==> config.mk <==
export PLATFORM = ihp-sg13g2
export DESIGN_NAME = seq_divider
export DESIGN_NICKNAME = d
export VERILOG_FILES = /design/src/rtl/seq_divider.sv
export SDC_FILE = /design/constraint.sdc
export NUM_CORES = 1
export LEC_CHECK = 0
export ABC_AREA = 1
export BUFFER_PORTS_ARGS = -buffer_cell sg13g2_buf_2
export CORE_MARGIN = 20
export CORE_UTILIZATION = 25
export CTS_CLUSTER_DIAMETER = 40
export CTS_CLUSTER_SIZE = 7
export DETAILED_ROUTE_END_ITERATION = 16
export PLACE_DENSITY = 0.46
export SYNTH_ARGS = -nofsm -noshare
export SYNTH_HDL_FRONTEND = slang
export SYNTH_SLANG_ARGS = --single-unit
==> constraint.sdc <==
create_clock -name clk -period 4.6 [get_ports clk]
set_input_delay 0 -clock clk [delete_from_list [all_inputs] [get_ports clk]]
set_output_delay 0 -clock clk [all_outputs]
set_load 0.1 [all_outputs]
==> src/rtl/seq_divider.sv <==
// Switch-driven sequential radix-2 restoring divider.
// A change on sw starts a new division that resolves one quotient bit per clock.
// led shows only the last completed {remainder, quotient}; partial values never reach it.
module seq_divider #(
    parameter int unsigned N   = 8,
    parameter bit          INV = 1'b0
) (
    input  logic             clk,
    input  logic             rst_n,
    input  logic [2*N-1:0]   sw,
    output logic [2*N-1:0]   led,
    output logic             busy,
    output logic             dz
);

    localparam int unsigned CW = $clog2(N + 1);

    typedef enum logic {
        S_IDLE = 1'b0,
        S_RUN  = 1'b1
    } state_t;

    // Registered state
    state_t             r_state;
    logic [N-1:0]       r_a_q;
    logic [N-1:0]       r_b_q;
    logic               r_load;
    logic [N-1:0]       r_d;
    logic [N-1:0]       r_quo;
    logic [N:0]         r_rem;
    logic [CW-1:0]      r_cnt;
    logic [2*N-1:0]     r_result;
    logic               r_busy;
    logic               r_dz;

    // Combinational signals
    logic [N-1:0]       w_dividend;
    logic [N-1:0]       w_divisor;
    logic               w_change;
    logic [N:0]         w_shift;
    logic [N:0]         w_trial;
    logic [N:0]         w_rem_step;
    logic [N-1:0]       w_quo_step;
    state_t             w_state_nx;
    logic [N-1:0]       w_d_nx;
    logic [N-1:0]       w_quo_nx;
    logic [N:0]         w_rem_nx;
    logic [CW-1:0]      w_cnt_nx;
    logic [2*N-1:0]     w_result_nx;
    logic               w_busy_nx;
    logic               w_dz_nx;

    assign w_dividend = sw[N-1:0];
    assign w_divisor  = sw[2*N-1:N];
    assign w_change   = (w_dividend != r_a_q) || (w_divisor != r_b_q);

    // Switch sampling and change detection; load comes out of reset high so the
    // first edge after release starts a division on whatever the switches show.
    always_ff @(posedge clk or negedge rst_n) begin
        if (!rst_n) begin
            r_a_q  <= '0;
            r_b_q  <= '0;
            r_load <= 1'b1;
        end else begin
            r_a_q  <= w_dividend;
            r_b_q  <= w_divisor;
            r_load <= w_change;
        end
    end

    // One restoring step: shift in the next dividend bit and trial-subtract the divisor.
    always_comb begin
        w_shift = {r_rem[N-1:0], r_quo[N-1]};
        w_trial = w_shift - {1'b0, r_d};
        if (!w_trial[N]) begin
            w_rem_step = w_trial;
            w_quo_step = {r_quo[N-2:0], 1'b1};
        end else begin
            w_rem_step = w_shift;
            w_quo_step = {r_quo[N-2:0], 1'b0};
        end
    end

    // Next-state and datapath control; a pending load overrides everything.
    always_comb begin
        w_state_nx  = r_state;
        w_d_nx      = r_d;
        w_quo_nx    = r_quo;
        w_rem_nx    = r_rem;
        w_cnt_nx    = r_cnt;
        w_result_nx = r_result;
        w_busy_nx   = r_busy;
        w_dz_nx     = r_dz;

        if (r_load) begin
            if (w_divisor != '0) begin
                w_d_nx     = w_divisor;
                w_quo_nx   = w_dividend;
                w_rem_nx   = '0;
                w_cnt_nx   = CW'(N);
                w_state_nx = S_RUN;
                w_busy_nx  = 1'b1;
            end else begin
                // Divide by zero resolves immediately: quotient saturates, remainder is the dividend.
                w_result_nx = {w_dividend, {N{1'b1}}};
                w_dz_nx     = 1'b1;
                w_state_nx  = S_IDLE;
                w_busy_nx   = 1'b0;
            end
        end else begin
            case (r_state)
                S_RUN: begin
                    w_quo_nx = w_quo_step;
                    w_rem_nx = w_rem_step;
                    w_cnt_nx = r_cnt - CW'(1);
                    if (r_cnt == CW'(1)) begin
                        w_result_nx = {w_rem_step[N-1:0], w_quo_step};
                        w_dz_nx     = 1'b0;
                        w_busy_nx   = 1'b0;
                        w_state_nx  = S_IDLE;
                    end
                end
                default: begin
                    w_state_nx = S_IDLE;
                end
            endcase
        end
    end

    // State and datapath registers.
    always_ff @(posedge clk or negedge rst_n) begin
        if (!rst_n) begin
            r_state  <= S_IDLE;
            r_d      <= '0;
            r_quo    <= '0;
            r_rem    <= '0;
            r_cnt    <= '0;
            r_result <= '0;
            r_busy   <= 1'b0;
            r_dz     <= 1'b0;
        end else begin
            r_state  <= w_state_nx;
            r_d      <= w_d_nx;
            r_quo    <= w_quo_nx;
            r_rem    <= w_rem_nx;
            r_cnt    <= w_cnt_nx;
            r_result <= w_result_nx;
            r_busy   <= w_busy_nx;
            r_dz     <= w_dz_nx;
        end
    end

    // Active-low LED boards get a static inversion of the held result only.
    assign led  = INV ? ~r_result : r_result;
    assign busy = r_busy;
    assign dz   = r_dz;

endmodule

# == Yosys cells after proc, flatten, opt, wreduce, memory -nomap -nowiden ==
# Index checks and enable logic that the tools add are counted.
# Widths: inputs -> output; s select.
# classes
addsub,2
multipliers,0
div_mod_pow,0
magnitude_cmp,0
eq_ne,5
shift,0
n_mux,24
n_bitwise,0
n_reduce_logical,8
# ops
cell,n
$mux 16,4
$mux 8,7
$ne 8x8->1,2
$mux 4,3
$mux 1,10
$sub 9x8->9,1
$reduce_bool 8->1,1
$reduce_and 2->1,3
$eq 4x1->1 const B,1
$reduce_bool 2->1,2
$sub 4x1->4 const B,1
$reduce_and 3->1,1
$ne 2x1->1 const B,1
$ne 2x2->1 const B,1
$logic_or 1x1->1,1
# totals
reg_bits,64
latchBits,0
mem_bits_rw,0
romBits,0
in_bits,18
out_inout_bits,18
wordCells,50
memories,0

# == Longest topological paths before layout ==
# Gate-level depths: netlist of run 1.
# depth
ltp_word,5
ltp_mapped,22
ltp_nobuf,22

# == Worst setup path after synthesis of run 1 ==
# No wires, ideal clock.
# synth_timing
path_kind,reg-to-reg
from,register r_d[0]
to,register r_rem[6]
setup_time_ps,130
arrival_ps,1339
setup_slack_ps,3131
stages_incl_launch_ff,23
path_buffers,0
period_less_slack_ps,1469
path_cell_list,dfrbpq_1 -> inv_2 -> nor2_2 -> o21ai_1 -> nand2_1 -> nand2_2 -> nand2_2 -> nand2_2 -> nand2_2 -> nand2_2 -> nand2_2 -> nand2_2 -> nand2_2 -> nand2_2 -> nand2_2 -> nand2_2 -> nand2_1 -> nand2_2 -> nor2_2 -> nand2_1 -> nand2_1 -> nand2_1 -> o21ai_1
# synth_between
elab_chain_cells,4
# synth_lines
item,line_no,text
start: declaration,28,logic [N-1:0] r_d;
start signal: assignment,143,r_d <= w_d_nx;
$sub 9x8->9,74,"w_trial = w_shift - {1'b0, r_d};"
$mux 8,75,if (!w_trial[N]) begin
$mux 8,111,case (r_state)
$mux 8,95,if (r_load) begin
end signal: assignment,145,r_rem <= w_rem_nx;
end: declaration,30,logic [N:0] r_rem;
# Every way passes these cells. The select of a mux whose other input is x is not followed.
# A chain may end at the register's enable or synchronous reset.

# == Worst setup path in the final report of run 1 ==
# layout_timing
from,register r_d[0]
to,register r_rem[1]
# Same word-level chain as after synthesis.

==> summary.md, run 1 <==
| Metric | Value |
|---|---|
| Status | complete, but fails checks |
| Failing checks | fanout limit |
| Power per cell area | between 200 and 250 mW/mm2 |
| Worst Hold Path EP | r_a_q[3] |
| I/O Pins | 36 |
| CP top delay family | simple AND/OR/NAND/NOR gates |
| Metal3 wire len | 4.89 mm |
| Pleak | 0.932 uW |
| Clk slew on worst S/H paths | roughly 0.03 ns |
| WP buf/inv | 1 |
| Core Region | between 0.02 and 0.025 mm2 |
| CP Class | flip-flop to flip-flop |
| Fin. max-slew vios | 0 |
| Syn-to-layout area delta | 26.6% |
| DRT Wirelength | between 10 and 15 mm |
| Most frequent cells in the layout | dfrbpq_1, nand2_1, o21ai_1, buf_2, nor2_1 |
| Max-Slew Margin vs Limit | 0.908 |
| Min Tclk post-route | 1.67 ns |
| RSZ-0062 raised after global routing | no |
| CP Cell Sequence | inv_2 > nor2_2 > o21ai_1 > nand2_1 > nand2_2 > nand2_2 > nand2_2 > nand2_2 > nand2_2 > nand2_2 > nand2_2 > nand2_2 > nand2_2 > nand2_2 > nand2_2 > nand2_1 > nand2_2 > nor2_2 > nand2_1 > nand2_1 > nand2_1 > o21ai_1 |
| Drt first pass iters | 4 |
| Initial Util | 0.258 |
| Final Net Count | 426 |
| Period utilization | 0.364 |
| WL Metal2 | between 5 and 6 mm |
| Clock Tree Buf Depth | 2 |
| Fraction of layout cells with a size suffix above 1 | 0.172 |
| FF-to-FF path depth | 22 |
| Vias in the first global route | roughly 2400 |
| Root Driver | buf_8 |
| Fin Hold WS | between 0.15 and 0.2 ns |
| HPWL Detailed | just under 8 mm |
| Critical Path RT | roughly 4.8 ns |
| Number of max-cap violations | 0 |
| CTS tree | done |
| Worst slew pin tran | 0.231 ns |
| Worst Path Max Fanout | 8 |
| Synthesized area per cell | between 15 and 20 um2 |
| Fillcell total | ~1400 |
| TritonCTS buffer count | 17 |
| WHS Path Cells | 2 |
| CP max stage delay | approximately 0.20 ns |
| Ys Warns | 1 |
| Post-Syn Area | 0.00546 mm2 |
| ANT nets after route | 0 |
| VDD IR max | slightly below 0.007 V |
| Pin count of the biggest net entering global routing | 17 |
| Initial antenna violation count | 0 |
| Seq cells post-synth | 64 |
| Reg2Reg Setup Slack | 2.93 ns |
| Mapped Nets | 340 |
| RR Endpoint | r_rem[1] |
| Distinct cells, synth | 21 |
| Setup violators final | 0 |
| DR WL/cell | roughly 25 um |
| Well Taps | 0 |
| DIE AREA | around 0.035 mm2 |
| N_diodes | 0 |
| Most used cell, CP | nand2_2 |
| Fmax achieved | between 500 and 600 MHz |
| Worst hold path startpoint | sw[3] |
| Total track usage | 0.0400 |
| Commonest non-fill, non-tap cell in the layout | dfrbpq_1 |
| Congestion Overflow GR | 0 |
| Sequential area share after synthesis | 0.574 |
| DRT iter0 DRCs | between 60 and 70 |
| TNS Setup | 0 ns |
| Post-Synthesis Cells | ~320 |
| CTS HTree Levels | 4 |
| WL Metal4 | roughly 57 um |
| Via density per instance | between 5 and 6 |
| Startpoint types | flip-flop |
| Setup repair bufs after CTS | 0 |
| Die Y-Extent | about 190 um |
| Drt drc | 0 |
| IO buf count | 35 |
| Reg-to-Reg Start | r_d[0] |
| Max-fanout violation count | 1 |
| Die X | approximately 190 um |
| Critical path's slowest cell | dfrbpq_1 |
| Worst setup EP type | flip-flop |
| FP Rows | 38 |
| TritonCTS Sinks | 64 |
| Endpoints failing hold | 0 |
| Clk Latency, worst-skew pair | slightly below 0.3 ns |
| Routability cong. | 0.495 |
| Hold Path Class | primary input to flip-flop |
| CP Data Arrival Time | roughly 1.8 ns |
| Final clock skew | ~0.0066 ns |
| First-pass GRT wire length | approximately 16 mm |
| Via Count | around 2200 |
[worst max path at each step]
stage                        start  endpoint  slack (ns)  depth (start not counted)
final                       r_d[0]  r_rem[1]        2.93                         22
after global routing        r_d[0]  r_rem[1]        2.75                         22
after CTS                   r_d[0]  r_rem[2]        2.92                         22
after detailed placement    r_d[0]  r_rem[4]        2.92                         22
after global placement    r_rem[0]  r_rem[4]        2.96                         20
after floorplan             r_d[0]  r_rem[6]        3.13                         22
[routing by layer]
| metal | share of wire | vias up | global-route usage |
|---|---|---|---|
| Metal2 | 0.51 | 972 | 0.0917 |
| Metal3 | 0.48 | 15 | 0.0704 |
| Metal5 | 0 | - | 0 |
| Metal1 | - | 1253 | - |
| Metal4 | 0.0056 | 0 | 0 |
[cell families (layout without fill, tap and decap cells)]
| kind of cell | after synthesis | in the layout | synth area share |
|---|---|---|---|
| flops | 64 | 64 | 0.574 |
| mux | 4 | 4 | 0.0133 |
| buf+inv | 36 | 120 | 0.0392 |
| simple gates | 134 | 134 | 0.202 |
| xor+xnor | 30 | 30 | 0.0798 |
| compound gates | 54 | 54 | 0.0914 |
[synthesized netlist by cell type]
cell type | count | area (um2)
nor4_1 | 4 | 43.5
nor2_1 | 29 | 210
buf_1 | 8 | 58.1
and2_1 | 1 | 9.07
nand2_2 | 12 | 131
nor2b_1 | 15 | 136
dfrbpq_1 | 64 | 3140
inv_2 | 2 | 14.5
xor2_1 | 21 | 305
nor3_1 | 4 | 36.3
inv_1 | 26 | 142
nor2_2 | 4 | 43.5
o21ai_1 | 36 | 327
mux2_1 | 4 | 72.6
nand3_1 | 5 | 45.4
a22oi_1 | 1 | 10.8
nand2_1 | 54 | 392
xnor2_1 | 9 | 131
a21oi_1 | 15 | 136
a21o_1 | 2 | 25.4
nand2b_1 | 6 | 54.4
[stage by stage]
stage          instance area, um2  power [uW]  utilization  cells  setup WS (ns)
2_1_floorplan                5460         880            -    322           3.13
3_3_place_gp                 5880         921        0.278    372           2.96
3_5_place_dp                 5880         921        0.278    372           2.92
4_1_cts                      6910        1650        0.327    406           2.92
5_1_grt                      6910        1680        0.327    406           2.75
6_report                     6910        1640        0.327    406           2.93
[area by class of cell]
class	count	area [um2]	area share
Sequential cell	64	3140	0.454
Inverter	28	156	0.0226
Multi-Input combinational cell	222	2110	0.305
Clock buffer	17	749	0.108
Timing Repair Buffer	75	762	0.110
[flip-flops by register name, indices dropped and copies added (netlist names)]
name	flops
r_quo	8
led	16
dz	1
r_b_q	8
r_rem	8
r_d	8
r_cnt	4
r_load	1
r_a_q	8
r_state	1
busy	1
[where the power goes]
part           internal (uW)  switching, uW
Sequential               773           10.7
Combinational           41.1           96.4
Clock                    519            195
Total                   1330            302
[repair_timing]
action,in CTS,in global routing
endpoints found under the setup margin,0,0
gates resized for setup,0,0
hold buffers,17,0
endpoints found under the hold margin,31,0
No activity file was read; power rests on OpenSTA's default activity.
==> inputs of run 2 (changes only) <==
Settings changed: ABC_AREA 1 to 0, PLACE_DENSITY 0.46 to 0.45.
Clock period 4.6 ns to 1.6 ns, I/O delays scaled along.
==> summary.md, run 2 <==
| Metric | Value |
|---|---|
| Final Net Count | approximately 550 |
| CTS tree | done |
| Worst setup EP type | flip-flop |
| Clock power frac | 0.446 |
| Critical path's slowest cell | dfrbpq_1 |
| CP Cell Sequence | nand2b_1 > a21o_2 > a21oi_1 > a21o_2 > mux2_1 > a22oi_1 > nand3_1 |
| Compound-cell area share of the yosys netlist | 0.138 |
| Top cells by area, synth | dfrbpq_1, xnor2_1, o21ai_1 |
| Most frequent cells in the layout | dfrbpq_1, buf_1, o21ai_1, buf_2, nand2_1 |
| Syn-to-layout area delta | 18.5% |
| Die X | roughly 210 um |
| WHS Path Cells | 2 |
| Net Sw Frac | 0.180 |
| Routability cong. | around 0.46 |
| FP Rows | between 40 and 50 |
| Seq cells post-synth | 64 |
| Fin. max-slew vios | 0 |
| WP buf/inv | 0 |
| DRT iter0 DRCs | between 150 and 200 |
| HPWL Detailed | 12.2 mm |
| Post-synthesis mux area share | 0.0447 |
| Failing checks | fanout limit |
| CP Data Arrival Time | approximately 1.6 ns |
| CTS HTree Levels | 4 |
| Drt drc | 0 |
| Synth area leader | dfrbpq_1 |
| Fmax achieved | 674 MHz |
| Post-synthesis xor/xnor area fraction | 0.0620 |
| Sequential area share after synthesis | 0.447 |
| I/O Pins | 36 |
| Commonest non-fill, non-tap cell in the layout | dfrbpq_1 |
| Min Tclk post-route | roughly 1.5 ns |
| Setup violators final | 0 |
| Period utilization | 0.927 |
| Cell count along the critical path | 7 |
| Int Power | roughly 3800 uW |
| Share of the synthesized area in the top cell type | 0.447 |
| Simple-gate portion of the synthesized area | 0.224 |
| Post-Synthesis Cells | 431 |
| Commonest cells post-synth | dfrbpq_1, o21ai_1, nand2_1, a21oi_1, xnor2_1 |
| Hold Path Class | primary input to flip-flop |
| Well Taps | 0 |
| Largest register FFs | 16 |
| Synthesized area per cell | 16.3 um2 |
| Clk slew on worst S/H paths | roughly 0.030 ns |
| Number of max-cap violations | 0 |
| Pleak | 1.22 uW |
| Setup WS post-layout | between 0.1 and 0.15 ns |
| Via density per instance | approximately 6.3 |
| Initial antenna violation count | 0 |
| RSZ-0062 raised after global routing | no |
| N_diodes | 0 |
| Pin count of the biggest net entering global routing | 17 |
| Most used cell, CP | a21o_2 |
| CP max stage delay | around 0.26 ns |
| Distinct cells, synth | 37 |
| Die Y-Extent | 208 um |
| Post-Syn Area | between 0.007 and 0.008 mm2 |
| CP Class | flip-flop to flip-flop |
| Sequential power share | 0.475 |
| Clk Latency, worst-skew pair | between 0.2 and 0.3 ns |
| Largest family of logic cells by synthesized area | simple AND/OR/NAND/NOR gates |
| VDD IR max | 0.00952 V |
| WL Metal2 | around 8.0 mm |
| Final clock skew | 0.00580 ns |
| Core Region | ~0.027 mm2 |
| DR WL/cell | between 20 and 30 um |
| Drt first pass iters | 4 |
| Main synth FF type | dfrbpq_1 |
| Max-Slew Margin vs Limit | 0.882 |
| Startpoint types | flip-flop |
| Root Driver | buf_8 |
| FF-to-FF path depth | 7 |
| Combinational share of power | 0.079 |
| CP top delay family | compound AO/OA/AOI/OAI gates |
| TNS Setup | 0 ns |
| Endpoints failing hold | 0 |
| Initial Util | 0.259 |
| Critical Path RT | 1.76 ns |
| Post-Layout Cell Count | about 530 |
| TritonCTS Sinks | 64 |
| Placed Cells | between 400 and 500 |
| Worst Path Max Fanout | 8 |
| Worst slew pin tran | a little under 0.3 ns |
| Total track usage | 0.0488 |
| Mapped Nets | 449 |
| Ys Warns | 1 |
| Vias in the first global route | 3445 |
| ANT nets after route | 0 |
| Clock Tree Buf Depth | 2 |
| Congestion Overflow GR | 0 |
| First-pass GRT wire length | 23.3 mm |
| Fraction of layout cells with a size suffix above 1 | 0.137 |
| DP Worst Slack | about 0.095 ns |
| DRT Wirelength | roughly 15 mm |
| Psw | around 830 uW |
| Max-fanout violation count | 1 |
| TritonCTS buffer count | 17 |
| WL Metal4 | between 300 and 400 um |
| Most frequent cell after synthesis | dfrbpq_1 |
| DIE AREA | 0.0431 mm2 |
| Status | complete, but fails checks |
| IO buf count | 35 |
| Via Count | approximately 3300 |
| Metal3 wire len | roughly 6.8 mm |
| Power per cell area | about 550 mW/mm2 |
run 2: cell types whose count changed after synthesis, moves of 10 or more:
cell / before / now
a21oi_1: 15 / 31
mux2_1: 4 / 14
buf_8: 0 / 10
xor2_1: 21 / 1
nand2_2: 12 / 1
nor3_1: 4 / 25
nand2_1: 54 / 33
nor2b_1: 15 / 26
xnor2_1: 9 / 29
run 2: what timing repair did:
action / in CTS / in global routing
setup buffers: 0 / 4
endpoints found under the setup margin: 0 / 1
gates resized for setup: 0 / 1
hold buffers: 17 / 0
hold endpoints to repair: 32 / 0
run 2: path summary, 6_finish.rpt:
kind / from / end / slack (ns)
setup / recovery: r_rem[3] / led[8] / 0.12
hold / removal: sw[6] / r_a_q[6] / 0.20
setup reg to reg: r_rem[3] / led[8] / 0.12
hold reg to reg: busy / busy / 0.29
max in group asynchronous: rst_n / led[1] / 0.73
min in group asynchronous: rst_n / r_d[4] / 0.34
run 2: metrics by stage:
step                      area (um2)  utilization  total power [uW]  hold WS, ns
final                           8320        0.306              4610        0.198
after global routing            8320        0.306              4760        0.182
after global placement          7260        0.267              2550        0.117
after CTS                       8280        0.305              4660        0.178
after detailed placement        7260        0.267              2550        0.117
after floorplan                 7020            -              2430       0.0322
run 2: kinds of logic after synthesis:
| kind of cell | Yosys count |
|---|---|
| multiplexers | 17 |
| XOR/XNOR | 30 |
| buffers and inverters | 50 |
| AND/OR/NAND/NOR | 174 |
| flip-flops | 64 |
| AO/OA/AOI/OAI | 96 |
run 2: cell type report:
cell class                      count  area (um2)
Inverter                           17        92.5
Timing Repair Buffer              111        1040
Clock buffer                       17         749
Fill cell                        1821       18800
Multi-Input combinational cell    317        3290
Sequential cell                    64        3140
run 2: power groups by stage:
stage | clock, uW | sequential [uW] | combinational, uW
after floorplan | 0 | 2290 | 134
after global placement | 0 | 2210 | 344
after detailed placement | 0 | 2200 | 344
after CTS | 2100 | 2190 | 371
after global routing | 2170 | 2190 | 397
final | 2060 | 2190 | 366
run 2: worst reg2reg max path, delay by kind of cell, from the launching register on:
kind	cells	stage delay (ns)
compound gates	4	0.59
flops	1	0.26
mux	1	0.21
simple gates	2	0.28
run 2: metal layers:
metal,part of all wire,vias to the layer above,track usage
Metal1,-,1733,-
Metal2,0.53,1528,0.121
Metal3,0.45,61,0.0783
Metal4,0.021,0,0.00115
Metal5,0,-,0
==> inputs of run 3 (changes only) <==
Settings changed: PLACE_DENSITY 0.45 to default.
==> summary.md, run 3 (synthesized netlist as in run 2, its figures left out) <==
| Metric | Value |
|---|---|
| Fraction of layout cells with a size suffix above 1 | 0.141 |
| Fmax achieved | 665 MHz |
| TritonCTS Sinks | 64 |
| DR WL/cell | 28.2 um |
| Clk Latency, worst-skew pair | a little under 0.3 ns |
| Max-fanout violation count | 1 |
| Reg2Reg Setup Slack | 0.1 ns |
| Syn-to-layout area delta | 17.5% |
| N_diodes | 0 |
| Via Count | roughly 3400 |
| Initial antenna violation count | 0 |
| Fin. max-slew vios | 0 |
| Clock Tree Buf Depth | 2 |
| Period utilization | 0.940 |
| Status | complete, but fails checks |
| WL Metal2 | around 7.9 mm |
| VDD IR max | about 0.0052 V |
| Setup WS post-layout | approximately 0.095 ns |
| DP Worst Slack | between 0.1 and 0.15 ns |
| Die X | ~210 um |
| TritonCTS buffer count | 17 |
| Power per cell area | about 560 mW/mm2 |
| Drt first pass iters | 4 |
| Worst setup EP type | flip-flop |
| Vias in the first global route | approximately 3400 |
| Die Y-Extent | between 200 and 250 um |
| RSZ-0062 raised after global routing | no |
| CTS tree | done |
| FP Rows | 43 |
| DIE AREA | between 0.04 and 0.05 mm2 |
| ANT nets after route | 0 |
| CTS HTree Levels | 4 |
| Drt drc | 0 |
| Top Metal Used | Metal4 |
| Largest register FFs | 16 |
| Clk slew on worst S/H paths | approximately 0.03 ns |
| Core Region | 0.0272 mm2 |
| Pleak | around 1.2 uW |
| Commonest non-fill, non-tap cell in the layout | dfrbpq_1 |
| DRT Wirelength | ~15 mm |
| Worst Path Max Fanout | 6 |
| Critical Path RT | 1.75 ns |
| IO buf count | 35 |
| Startpoint types | flip-flop |
| I/O Pins | 36 |
| Routability cong. | 0.474 |
| First-pass GRT wire length | 22.6 mm |
| WL Metal4 | 695 um |
| Root Driver | buf_8 |
| Max-Slew Margin vs Limit | 0.881 |
| Metal3 wire len | 5.99 mm |
| DRT iter0 DRCs | ~310 |
| HPWL Detailed | around 11 mm |
| Pin count of the biggest net entering global routing | 17 |
| Initial Util | 0.259 |
| Failing checks | fanout limit |
| Final clock skew | 0.00287 ns |
| Fin Hold WS | 0.200 ns |
| Min Tclk post-route | 1.50 ns |
| Total track usage | 0.0461 |
| Congestion Overflow GR | 0 |
| Well Taps | 0 |
| Worst slew pin tran | 0.298 ns |
| Endpoints failing hold | 0 |
| Hold Path Class | primary input to flip-flop |
| Number of max-cap violations | 0 |
| CP Class | flip-flop to flip-flop |
| Setup violators final | 0 |
| Via density per instance | approximately 6.6 |
| Post-Layout Cell Count | 517 |
| Final Net Count | about 540 |
| TNS Setup | 0 ns |
| CP Data Arrival Time | 1.65 ns |
| Most frequent cells in the layout | dfrbpq_1, buf_1, o21ai_1, buf_2, nand2_1 |
| Placed Cells | about 480 |
run 3: power breakdown:
group | total (uW) | switching, uW | internal (uW)
Sequential | 2190 | 31.7 | 2160
Clock | 2050 | 560 | 1490
Combinational | 357 | 232 | 125
run 3: stage by stage:
stage                     power (uW)   util  instance area [um2]
after floorplan                 2430      -                 7020
after global routing            4710  0.304                 8250
final                           4600  0.304                 8250
after detailed placement        2540  0.265                 7190
after CTS                       4630  0.303                 8220
after global placement          2530  0.265                 7190
run 3: final timing paths:
check	from	to	cells after the start
worst max-delay path	r_d[0]	led[8]	7
worst min-delay path	sw[6]	r_a_q[6]	2
worst max register to register	r_d[0]	led[8]	7
worst min register to register	busy	busy	2
max in group asynchronous	rst_n	r_quo[0]	4
min in group asynchronous	rst_n	r_b_q[5]	2
run 3: final cells by class:
type / count / area [um2]
fillers: 1797 / 18900
inverters: 17 / 92.5
flip-flops and latches: 64 / 3140
multi-input cells: 317 / 3310
clock buffers: 17 / 749
repair buffers: 102 / 962
run 3: timing repair:
item                                    4_1_cts  5_1_grt
setup buffers                                 0        2
endpoints found under the setup margin        0       25
gates resized for setup                       0        3
hold buffers                                 17        0
hold endpoints to repair                     32        0
run 3: routing by layer:
layer	track usage	vias up
Metal1	-	1721
Metal2	0.122	1570
Metal3	0.0675	97
Metal4	0.00104	0
Metal5	0	-
run 3: worst max-delay path, cell delays in order, from the launching register on:
cell,delay [ns]
dfrbpq_1,0.22
nand2b_2,0.08
a221oi_1,0.20
a21o_2,0.21
a21o_2,0.17
mux2_2,0.21
a22oi_1,0.13
nand3_1,0.14
